**config.mk**
```make
export PLATFORM = asap7
export DESIGN_NAME = fetch_unit_flat
export DESIGN_NICKNAME = d
export VERILOG_FILES = /design/src/rtl/fetch_unit_pkg.sv /design/src/rtl/fetch_unit_if.sv /design/src/rtl/fetch_unit.sv /design/src/flat_wrapper.sv
export SDC_FILE = /design/constraint.sdc
export NUM_CORES = 1
export LEC_CHECK = 0
export ABC_CLOCK_PERIOD_IN_PS = 580
export BUFFER_PORTS_ARGS = -buffer_cell BUFx2_ASAP7_75t_R
export CAP_MARGIN = 20
export CORE_ASPECT_RATIO = 0.8
export CORE_MARGIN = 2
export CORE_UTILIZATION = 45
export CORNER = BC
export DETAILED_ROUTE_END_ITERATION = 12
export PLACE_DENSITY_LB_ADDON = 0.2
export SLEW_MARGIN = 15
export SYNTH_ARGS = -nofsm -noshare
export SYNTH_HDL_FRONTEND = slang
export SYNTH_SLANG_ARGS = --single-unit
```
**constraint.sdc**
```tcl
# times in ps, capacitances in fF
create_clock -name clk -period 580 [get_ports clk]
set_clock_uncertainty 10 [all_clocks]
set_input_delay 116 -clock clk [delete_from_list [all_inputs] [get_ports clk]]
set_output_delay 116 -clock clk [all_outputs]
set_load 1 [all_outputs]
```
**src/rtl/fetch_unit_pkg.sv**
```systemverilog
// Shared pipeline constants and types used by the fetch, operand-fetch and execute stages.
package fetch_unit_pkg;

    localparam int unsigned INST_WIDTH = 32;

    typedef logic [INST_WIDTH-1:0] word_t;

    localparam word_t NOP_INST = 32'h6800_0000;
    localparam word_t PC_STEP  = 32'd4;

endpackage

```
**src/rtl/fetch_unit_if.sv**
```systemverilog
// Instruction memory bus: fetch side is master (address/enable), memory is slave (read data).
interface fetch_unit_if;

    fetch_unit_pkg::word_t imem_addr;
    logic                  imem_en;
    fetch_unit_pkg::word_t imem_rdata;

    modport master (
        output imem_addr,
        output imem_en,
        input  imem_rdata
    );

    modport slave (
        input  imem_addr,
        input  imem_en,
        output imem_rdata
    );

endinterface

```
**src/rtl/fetch_unit.sv**
```systemverilog
// Instruction fetch stage: sequential PC generation, stall hold, branch redirect,
// and a tag register pairing the synchronous memory output with its PC.
module fetch_unit #(
    parameter fetch_unit_pkg::word_t RESET_PC = 32'h0000_0000,
    parameter fetch_unit_pkg::word_t NOP_INST = fetch_unit_pkg::NOP_INST
) (
    input  logic                  clk,
    input  logic                  rst,
    input  logic                  stall,
    input  logic                  isBranchTaken,
    input  fetch_unit_pkg::word_t branchPC,
    output fetch_unit_pkg::word_t pc,
    output fetch_unit_pkg::word_t inst,
    output logic                  valid,
    fetch_unit_if.master          imem
);

    import fetch_unit_pkg::*;

    word_t fpc_q;
    word_t fpc_d;
    word_t tag_pc_q;
    word_t tag_pc_d;
    logic  tag_valid_q;
    logic  tag_valid_d;

    // Next-state selection: redirect beats stall; a stall freezes fetch and tag together.
    always_comb begin
        fpc_d       = fpc_q;
        tag_pc_d    = tag_pc_q;
        tag_valid_d = tag_valid_q;
        if (isBranchTaken) begin
            // The fetch already in flight belongs to the wrong path, so it is squashed.
            fpc_d       = branchPC;
            tag_valid_d = 1'b0;
        end else if (!stall) begin
            fpc_d       = fpc_q + PC_STEP;
            tag_pc_d    = fpc_q;
            tag_valid_d = 1'b1;
        end
    end

    // State registers with synchronous reset overriding stall and redirect.
    always_ff @(posedge clk) begin
        if (rst) begin
            fpc_q       <= RESET_PC;
            tag_pc_q    <= '0;
            tag_valid_q <= 1'b0;
        end else begin
            fpc_q       <= fpc_d;
            tag_pc_q    <= tag_pc_d;
            tag_valid_q <= tag_valid_d;
        end
    end

    // Memory request and pipeline-facing outputs; disabling the read on stall keeps rdata stable.
    always_comb begin
        imem.imem_addr = fpc_q;
        imem.imem_en   = ~stall | isBranchTaken | rst;
        pc             = tag_pc_q;
        valid          = tag_valid_q;
        inst           = tag_valid_q ? imem.imem_rdata : NOP_INST;
    end

endmodule

```
**src/flat_wrapper.sv**
```systemverilog
// flat-port wrapper written by rule: the top's interface ports become plain ports
module fetch_unit_flat import fetch_unit_pkg::*;
#(
    parameter fetch_unit_pkg::word_t RESET_PC = 32'h0000_0000,
    parameter fetch_unit_pkg::word_t NOP_INST = fetch_unit_pkg::NOP_INST
)
  (clk, rst, stall, isBranchTaken, branchPC, pc, inst, valid, imem_imem_addr, imem_imem_en, imem_imem_rdata);
  fetch_unit_if imem_i ();
  input  logic clk;
  input  logic rst;
  input  logic stall;
  input  logic isBranchTaken;
  input  fetch_unit_pkg::word_t branchPC;
  output fetch_unit_pkg::word_t pc;
  output fetch_unit_pkg::word_t inst;
  output logic valid;
  output wire logic [$bits(imem_i.imem_addr)-1:0] imem_imem_addr;
  output wire logic [$bits(imem_i.imem_en)-1:0] imem_imem_en;
  input wire logic [$bits(imem_i.imem_rdata)-1:0] imem_imem_rdata;
  assign imem_imem_addr = imem_i.imem_addr;
  assign imem_imem_en = imem_i.imem_en;
  assign imem_i.imem_rdata = imem_imem_rdata;
  fetch_unit #(.RESET_PC(RESET_PC), .NOP_INST(NOP_INST)) u_core (.clk(clk), .rst(rst), .stall(stall), .isBranchTaken(isBranchTaken), .branchPC(branchPC), .pc(pc), .inst(inst), .valid(valid), .imem(imem_i));
endmodule
```
; ---- Yosys cells after proc, flatten, opt, wreduce, memory -nomap -nowiden
; Cells that the tools add are included.
[word_totals]
output_inout_bits = 98
word_cells = 14
regBits = 65
in_bits = 68
[op_classes]
n_bitwise = 4
reduce_logical = 2
add_sub_neg = 1
eq_ne = 1
n_mux = 3
[ops]
columns = op, count
row1 = $mux 32, 3
row2 = $add 32x3->32 const B, 1
row3 = $ne 2x1->1 const B, 1
row4 = $not 1->1, 2
row5 = $or 1x1->1, 2
row6 = $reduce_and 2->1, 1
row7 = $reduce_or 2->1, 1

; ---- Depth between registers and ports, before layout
; Gate-level depths: netlist of the first run.
[depth]
depth_word = 3
ltp_mapped = 7
ltp_nobuf = 4

; ---- Worst setup path before layout of the first run
; OpenSTA, ideal clock, no wires.
[synth_timing]
kind = input -> output
from = input isBranchTaken
to = output imem_imem_en
arrival_time_ps = 195.4
t_required_ps = 454.0
setup_slack_ps = 258.6
n_path_buf = 2
path_stages = 4
cell_sequence = BUFx2 BUFx2 NOR2x1 NAND2x1
[synth_via]
elab_chain_len = 2
[synth_rtl]
columns = item, line_no
row1 = "start, declared", flat_wrapper.sv:12  ; input logic isBranchTaken;
row2 = $or 1x1->1 (2 in series), fetch_unit.sv:59  ; imem.imem_en = ~stall | isBranchTaken | rst;
row3 = "end, declared", flat_wrapper.sv:18  ; output wire logic [$bits(imem_i.imem_en)-1:0] imem_imem_en;
; No other way between the ends.

; ---- Worst setup path in the final report of the first run
; Same ends and word-level chain as after synthesis.

==> metrics.csv, run 1 <==
stage,metric,value,unit
synthesis,syn_avg_cell_area,0.120,µm²
cts,cts-root-buf,BUFx4,
timing,tightestPinTransition,225,ps
die,ioPinCount,166,
setup_path,crit_fanout,40,
detailed_routing,m4_length,194,µm
synthesis,synth-seq-area-share,0.344,
detailed_routing,drc_errors,0,
timing,setup-violations-final,0,
timing,tns,0,ps
synthesis,synth.area.top_cells,"DFFHQNx1 34%, AND2x2 9.2%, OA211x2 7.4%, INVx1 5.8%, NAND2x1 5.4%",
synthesis,synth_cells,461,
finish,area_growth,24.8,%
global_route,grt_max_degree,53,
finish,antenna_cells,0,
power_and_ir_drop,p_sw,112,µW
setup_path,crit_end,imem_imem_en,
synthesis,synth_nets,529,
finish,post_route_cells_drive_above_1_share,0.517,
detailed_routing,routed_wl,1570,µm
global_route,grt_usage,0.0813,
timing,drv_slew,0,
min_path,hold_path_class,flip-flop to flip-flop,
cts,cts_tree,built,
timing,worst_slack,198,ps
die,initial_core_util,0.461,
finish,fin_util,0.575,
cts,cts.clk_slew.worst_paths,17,ps
die,coreArea,120,µm²
synthesis,synth_seq_cells,65,
timing,clock.fmax,2620,MHz
global_route,grt_pass1_wl,2370,µm
setup_path,startpoint,isBranchTaken,
die,dieArea,228,µm²
synthesis,ys_async_sr_fraction,0,
detailed_routing,routed-via-count,4786,
power_and_ir_drop,intPower,308,µW
setup_path,slowest_delay,50,ps
die,chipHeight,13.9,µm
setup_path,cp.required,454,ps
setup_path,r2r-start,u_core.imem.imem_addr[6]$_SDFFE_PP0P_,
setup_path,cp.depth,4,
cts,cts_resized,0,
synthesis,synth_area,55.1,µm²
detailed_routing,wl_per_cell,2.30,µm
detailed_routing,first_iter_violations,136,
power_and_ir_drop,power.density,6100,mW/mm²
place,portBuffers,165,
cts,ctsHtreeMaxLevel,3,
power_and_ir_drop,power.share.sequential,0.459,
setup_path,startpoint_type,input pin,
synthesis,synth.most_common_cell,INVx1,
synthesis,yosysTopAreaCell,DFFHQNx1,
detailed_routing,m3_wirelength,685,µm
timing,rsz0062_at_grt,no,
outcome,outcome,completed,
place,gp_congestion,0.568,
setup_path,r2r_setup_slack,337,ps
die,std_cell_rows,36,
global_route,globalRouteOverflowTotal,0,
setup_path,critPathArrivalTime,256,ps
min_path,holdPathStages,1,
cts,cts_inserted_buffers,9,
detailed_routing,vias_per_cell,7.01,
cts,clockBufferDepth,2,
setup_path,crit_path_top_delay_cell,NOR2x1,
die,fp.dieW,16.4,µm
place,dp_slack,193,ps
power_and_ir_drop,swShare,0.266,
synthesis,synth_top_cell_area_share,0.344,
setup_path,critPathTopFamily,simple AND/OR/NAND/NOR gates,
detailed_routing,dr.pass1.iters,6,
timing,slew-limit-headroom,0.296,
setup_path,crit_path_frequent_cell,BUFx2,
synthesis,synth_cell_types,30,
place,dpl.hpwl,1230,µm
power_and_ir_drop,comb_power_share,0.185,
timing,period_needed,382,ps
power_and_ir_drop,irDropWorstVdd,1.96,mV
synthesis,synth_ff_type,DFFHQNx1,
power_and_ir_drop,p_leak,42.5,nW
setup_path,endpoint_kind,output port,
place,dp_cells,667,
finish,fin_cells,683,
setup_path,reg2reg_depth,4,
setup_path,path_buf_inv,2,
setup_path,crit_type,input pin to output port,
setup_path,r2r_end,u_core.imem.imem_addr[21]$_SDFFE_PP0P_,
detailed_routing,ant_nets,0,
timing,final.period_utilization,0.658,
finish,nets,674,
cts,hold_buffers,0,
cts,clk_latency,47,ps
cts,cts_sinks,65,
synthesis,synthTopCellsByCount,"73 x INVx1, 65 x DFFHQNx1, 58 x AND2x2",
setup_path,path_cells,BUFx2 > NOR2x1 > NAND2x1 > BUFx2,
cts,cts_setup_buffers,0,
timing,whs,30.6,ps
job,max-cap-violations,0,
global_route,grt_pass1_vias,4317,
timing,hold_viol_final,0,
detailed_routing,drt-m2-wl,582,µm
power_and_ir_drop,power.share.clock,0.357,
synthesis,yosysWarnings,1,
==> worst reg2reg max path: cells and delay by family, from the launching register on <==
| family | cells | stage delay, ps |
|---|---|---|
| AND/OR/NAND/NOR | 3 | 139 |
| flip-flops | 1 | 60 |
| AO/OA/AOI/OAI | 1 | 33 |
==> cells in the final DEF, fill, tap and decap left out, types with 4 or more instances in the layout <==
master    count
AO221x1       9
OR3x1        10
OAI21x1       5
AND2x2       58
AO21x1        6
INVx1        73
OR4x1        23
AND4x1        4
OA211x2      35
BUFx2       166
NOR2x1       17
DFFHQNx1     65
BUFx4         9
AO32x1       13
AO22x1        7
NAND2x1      34
OA21x2       16
OR5x1         5
OR2x2        14
AND3x1       11
NOR3x1        5
AOI211x1      5
==> worst min-delay path by stage <==
stage | from | endpoint | slack (ps)
after global routing | u_core.pc[16]$_SDFFE_PP0P_ | u_core.pc[16]$_SDFFE_PP0P_ | 32
after global placement | u_core.pc[12]$_SDFFE_PP0P_ | u_core.pc[12]$_SDFFE_PP0P_ | 30
after CTS | u_core.pc[16]$_SDFFE_PP0P_ | u_core.pc[16]$_SDFFE_PP0P_ | 31
after floorplan | u_core.pc[12]$_SDFFE_PP0P_ | u_core.pc[12]$_SDFFE_PP0P_ | 29
after detailed placement | u_core.pc[16]$_SDFFE_PP0P_ | u_core.pc[16]$_SDFFE_PP0P_ | 30
final | u_core.pc[14]$_SDFFE_PP0P_ | u_core.pc[14]$_SDFFE_PP0P_ | 31
==> per-stage QoR <==
step | instance area (µm²) | power (mW)
2_1_floorplan | 55.1 | 0.247
3_3_place_gp | 66.8 | 0.276
3_5_place_dp | 66.8 | 0.276
4_1_cts | 68.8 | 0.421
5_1_grt | 68.8 | 0.431
6_report | 68.8 | 0.420
==> power by group through the flow <==
stage          clock network, mW  logic, mW  registers, mW
3_5_place_dp                   0     0.0782          0.198
2_1_floorplan                  0     0.0530          0.194
4_1_cts                    0.150     0.0785          0.193
3_3_place_gp                   0     0.0778          0.198
5_1_grt                    0.156     0.0820          0.193
6_report                   0.150     0.0776          0.193
==> kinds of logic (layout without fill, tap and decap cells) <==
| logic type | after synthesis | in the layout | share of synthesized area |
|---|---|---|---|
| buffers and inverters | 106 | 256 | 0.107 |
| AO/OA/AOI/OAI | 100 | 100 | 0.224 |
| AND/OR/NAND/NOR | 187 | 187 | 0.317 |
| XOR/XNOR | 3 | 3 | 0.00873 |
| flip-flops | 65 | 65 | 0.344 |
==> metal layers <==
metal | vias up | part of all wire | track usage
M3 | 388 | 0.44 | 0.149
M5 | 2 | 0.069 | 0.0361
M2 | 2413 | 0.37 | 0.174
M6 | 0 | 0 | 0
M4 | 115 | 0.12 | 0.0410
M7 | - | 0 | 0
M1 | 1868 | - | -
==> final cells by class <==
cell class / instances / area, µm²
Fill cell: 696 / 50.8
Timing Repair Buffer: 167 / 12.2
Tap cell: 72 / 2.10
Clock buffer: 14 / 1.90
Clock inverter: 2 / 0.175
Sequential cell: 65 / 19.0
Multi-Input combinational cell: 290 / 30.3
Inverter: 73 / 3.19
==> state kept, by name (all words and copies together) (netlist names) <==
register               cells
u_core.imem.imem_addr     32
u_core.valid               1
u_core.pc                 32
No activity file was read; power rests on OpenSTA's default activity.
==> run 2: changes to the inputs <==
ABC_CLOCK_PERIOD_IN_PS = 360   (was 580)
clock period = 360 ps   (was 580 ps; I/O delays follow)
==> run 2 against run 1 <==
Effect of this change: critical path depth down 1; non-clock buffer count is 3 higher; critical path type is now flip-flop to output port; flip-flop and latch count is the same.
==> metrics.csv, run 2 (synthesis results as in run 1) <==
stage,metric,value,unit,change
outcome,outcome,completed,,unchanged
cts,clk_latency,46,ps,was 47 ps
setup_path,crit_fanout,31,,was 40
setup_path,crit_path_top_delay_cell,INVx1,,was NOR2x1
setup_path,cp.required,278,ps,was 454 ps
detailed_routing,drc_errors,0,,unchanged
job,max-cap-violations,0,,unchanged
setup_path,endpoint_kind,output port,,unchanged
cts,hold_buffers,0,,unchanged
place,dp_slack,83.0,ps,was 193 ps
finish,post_route_cells_drive_above_1_share,0.520,,was 0.517
power_and_ir_drop,swShare,0.271,,was 0.266
die,coreArea,120,µm²,unchanged
setup_path,r2r_setup_slack,116,ps,was 337 ps
cts,cts_tree,built,,unchanged
power_and_ir_drop,comb_power_share,0.195,,was 0.185
power_and_ir_drop,irDropWorstVdd,2.94,mV,was 1.96 mV
setup_path,path_cells,INVx1 > AND2x2 > BUFx2,,was BUFx2 > NOR2x1 > NAND2x1 > BUFx2
finish,fin_util,0.575,,about the same
finish,nets,677,,was 674
detailed_routing,routed-via-count,4765,,was 4786
setup_path,r2r-start,u_core.imem.imem_addr[6]$_SDFFE_PP0P_,,unchanged
finish,final_common_cell,BUFx2,,unchanged
timing,clock.fmax,3580,MHz,
setup_path,slowest_delay,54,ps,was 50 ps
die,initial_core_util,0.461,,unchanged
setup_path,r2r_end,u_core.imem.imem_addr[21]$_SDFFE_PP0P_,,unchanged
finish,area_growth,24.9,%,was 24.8%
place,gp_congestion,0.571,,was 0.568
cts,cts.clk_slew.worst_paths,16,ps,was 17 ps
cts,cts_inserted_buffers,9,,unchanged
global_route,m2_usage,0.170,,was 0.174
detailed_routing,routed_wl,1570,µm,about the same
finish,register_area,19.0,µm²,unchanged
timing,rsz0062_at_grt,no,,unchanged
min_path,hold_start,u_core.pc[14]$_SDFFE_PP0P_,,unchanged
timing,setup-violations-final,0,,unchanged
place,dpl.hpwl,1250,µm,was 1230 µm
finish,multiInputGateArea,30.3,µm²,unchanged
detailed_routing,vias_per_cell,6.95,,was 7.01
setup_path,reg2reg_depth,4,,unchanged
global_route,busiest_layer,M2,,unchanged
timing,worst_slack,80.8,ps,was 198 ps
global_route,grt_pass1_wl,2370,µm,about the same
die,fp.dieW,16.4,µm,unchanged
min_path,holdPathStages,1,,unchanged
cts,cts-root-buf,BUFx4,,unchanged
min_path,hold_path_class,flip-flop to flip-flop,,unchanged
timing,drv_slew,0,,unchanged
setup_path,critPathArrivalTime,197,ps,was 256 ps
finish,antenna_cells,0,,unchanged
setup_path,startpoint_type,flip-flop,,was input pin
timing,hold_viol_final,0,,unchanged
power_and_ir_drop,power.share.sequential,0.484,,was 0.459
die,std_cell_rows,36,,unchanged
die,chipHeight,13.9,µm,unchanged
global_route,grt_usage,0.0818,,was 0.0813
power_and_ir_drop,p_leak,42.4,nW,was 42.5 nW
power_and_ir_drop,power.share.clock,0.321,,was 0.357
timing,period_needed,279,ps,
global_route,grt_max_degree,32,,was 53
global_route,globalRouteOverflowTotal,0,,unchanged
place,dpl_cell_area,67.1,µm²,was 66.8 µm²
global_route,grt_pass1_vias,4381,,was 4317
timing,tns,0,ps,unchanged
power_and_ir_drop,p_sw,173,µW,was 112 µW
power_and_ir_drop,intPower,467,µW,was 308 µW
finish,fillCellCount,682,,was 696
detailed_routing,first_iter_violations,145,,was 136
die,dieArea,228,µm²,unchanged
detailed_routing,ant_nets,0,,unchanged
cts,cts_setup_buffers,0,,unchanged
min_path,whs_endpoint,u_core.pc[14]$_SDFFE_PP0P_,,unchanged
finish,final_area,68.9,µm²,was 68.8 µm²
cts,ctsHtreeMaxLevel,3,,unchanged
die,ioPinCount,166,,unchanged
timing,slew-limit-headroom,0.596,,was 0.296
timing,whs,30.8,ps,was 30.6 ps
cts,cts_resized,0,,unchanged
detailed_routing,wl_per_cell,2.29,µm,was 2.30 µm
detailed_routing,dr.pass1.iters,4,,was 6
cts,clockBufferDepth,2,,unchanged
timing,tightestPinTransition,129,ps,was 225 ps
setup_path,crit_type,flip-flop to output port,,was input pin to output port
global_route,use_m4,0.0455,,was 0.0410
timing,final.period_utilization,0.775,,
cts,cts_sinks,65,,unchanged
power_and_ir_drop,power.density,9310,mW/mm²,was 6100 mW/mm²
finish,layout_common_cells,"167 x BUFx2, 73 x INVx1, 65 x DFFHQNx1, 58 x AND2x2, 35 x OA211x2",,"was 166 x BUFx2, 73 x INVx1, 65 x DFFHQNx1, 58 x AND2x2, 35 x OA211x2"
place,portBuffers,165,,unchanged
global_route,grtUsagem3,0.153,,was 0.149
-- run 2: cell count changes in the layout (fill, tap and decap cells not counted) --
cell    delta
BUFx2      +1
BUFx24     -1
BUFx3      +1
BUFx6f     +2
BUFx4f     +1
INVx5      -1
-- run 2: power by group through the flow --
stage / Combinational (mW) / Clock (mW) / Sequential (mW)
floorplan: 0.0853 / 0 / 0.313
global placement: 0.125 / 0 / 0.319
detailed placement: 0.126 / 0 / 0.319
CTS: 0.127 / 0.207 / 0.310
global route: 0.132 / 0.215 / 0.311
finish: 0.125 / 0.206 / 0.310
-- run 2: how the worst max path moves through the flow --
stage / start / end / slack, ps / cells after the start
after floorplan: isBranchTaken / imem_imem_en / 127 / 4
after global placement: stall / u_core.imem.imem_addr[23]$_SDFFE_PP0P_ / 87 / 5
after detailed placement: stall / u_core.imem.imem_addr[23]$_SDFFE_PP0P_ / 83 / 5
after CTS: u_core.valid$_SDFFE_PP0N_ / inst[2] / 79 / 3
after global routing: u_core.valid$_SDFFE_PP0N_ / inst[2] / 68 / 3
final: u_core.valid$_SDFFE_PP0N_ / inst[20] / 81 / 3
-- run 2: final cells by class --
type                    count  area share
clock inverters             1     0.00106
multi-input cells         290       0.440
clock buffers              15      0.0239
repair buffers            170       0.183
well taps                  72      0.0305
inverters                  73      0.0464
flip-flops and latches     65       0.275
-- run 2: per-layer routing --
layer	share of wire	up-vias	routed length [µm]
M5	0.066	2	104
M3	0.44	400	692
M7	0	-	0
M2	0.35	2374	556
M4	0.14	115	217
M1	-	1874	-
M6	0	0	0
-- run 2: metrics by stage --
| stage | power (mW) | std cells |
|---|---|---|
| floorplan | 0.398 | 461 |
| global placement | 0.444 | 670 |
| detailed placement | 0.445 | 670 |
| CTS | 0.644 | 686 |
| global route | 0.659 | 686 |
| finish | 0.641 | 686 |
-- run 2: worst max-delay path, delay by kind of cell, from the launching register on --
family                 cells  cell delay, ps
buffers and inverters      2              69
and+or+nand+nor            1              35
DFF                        1              44
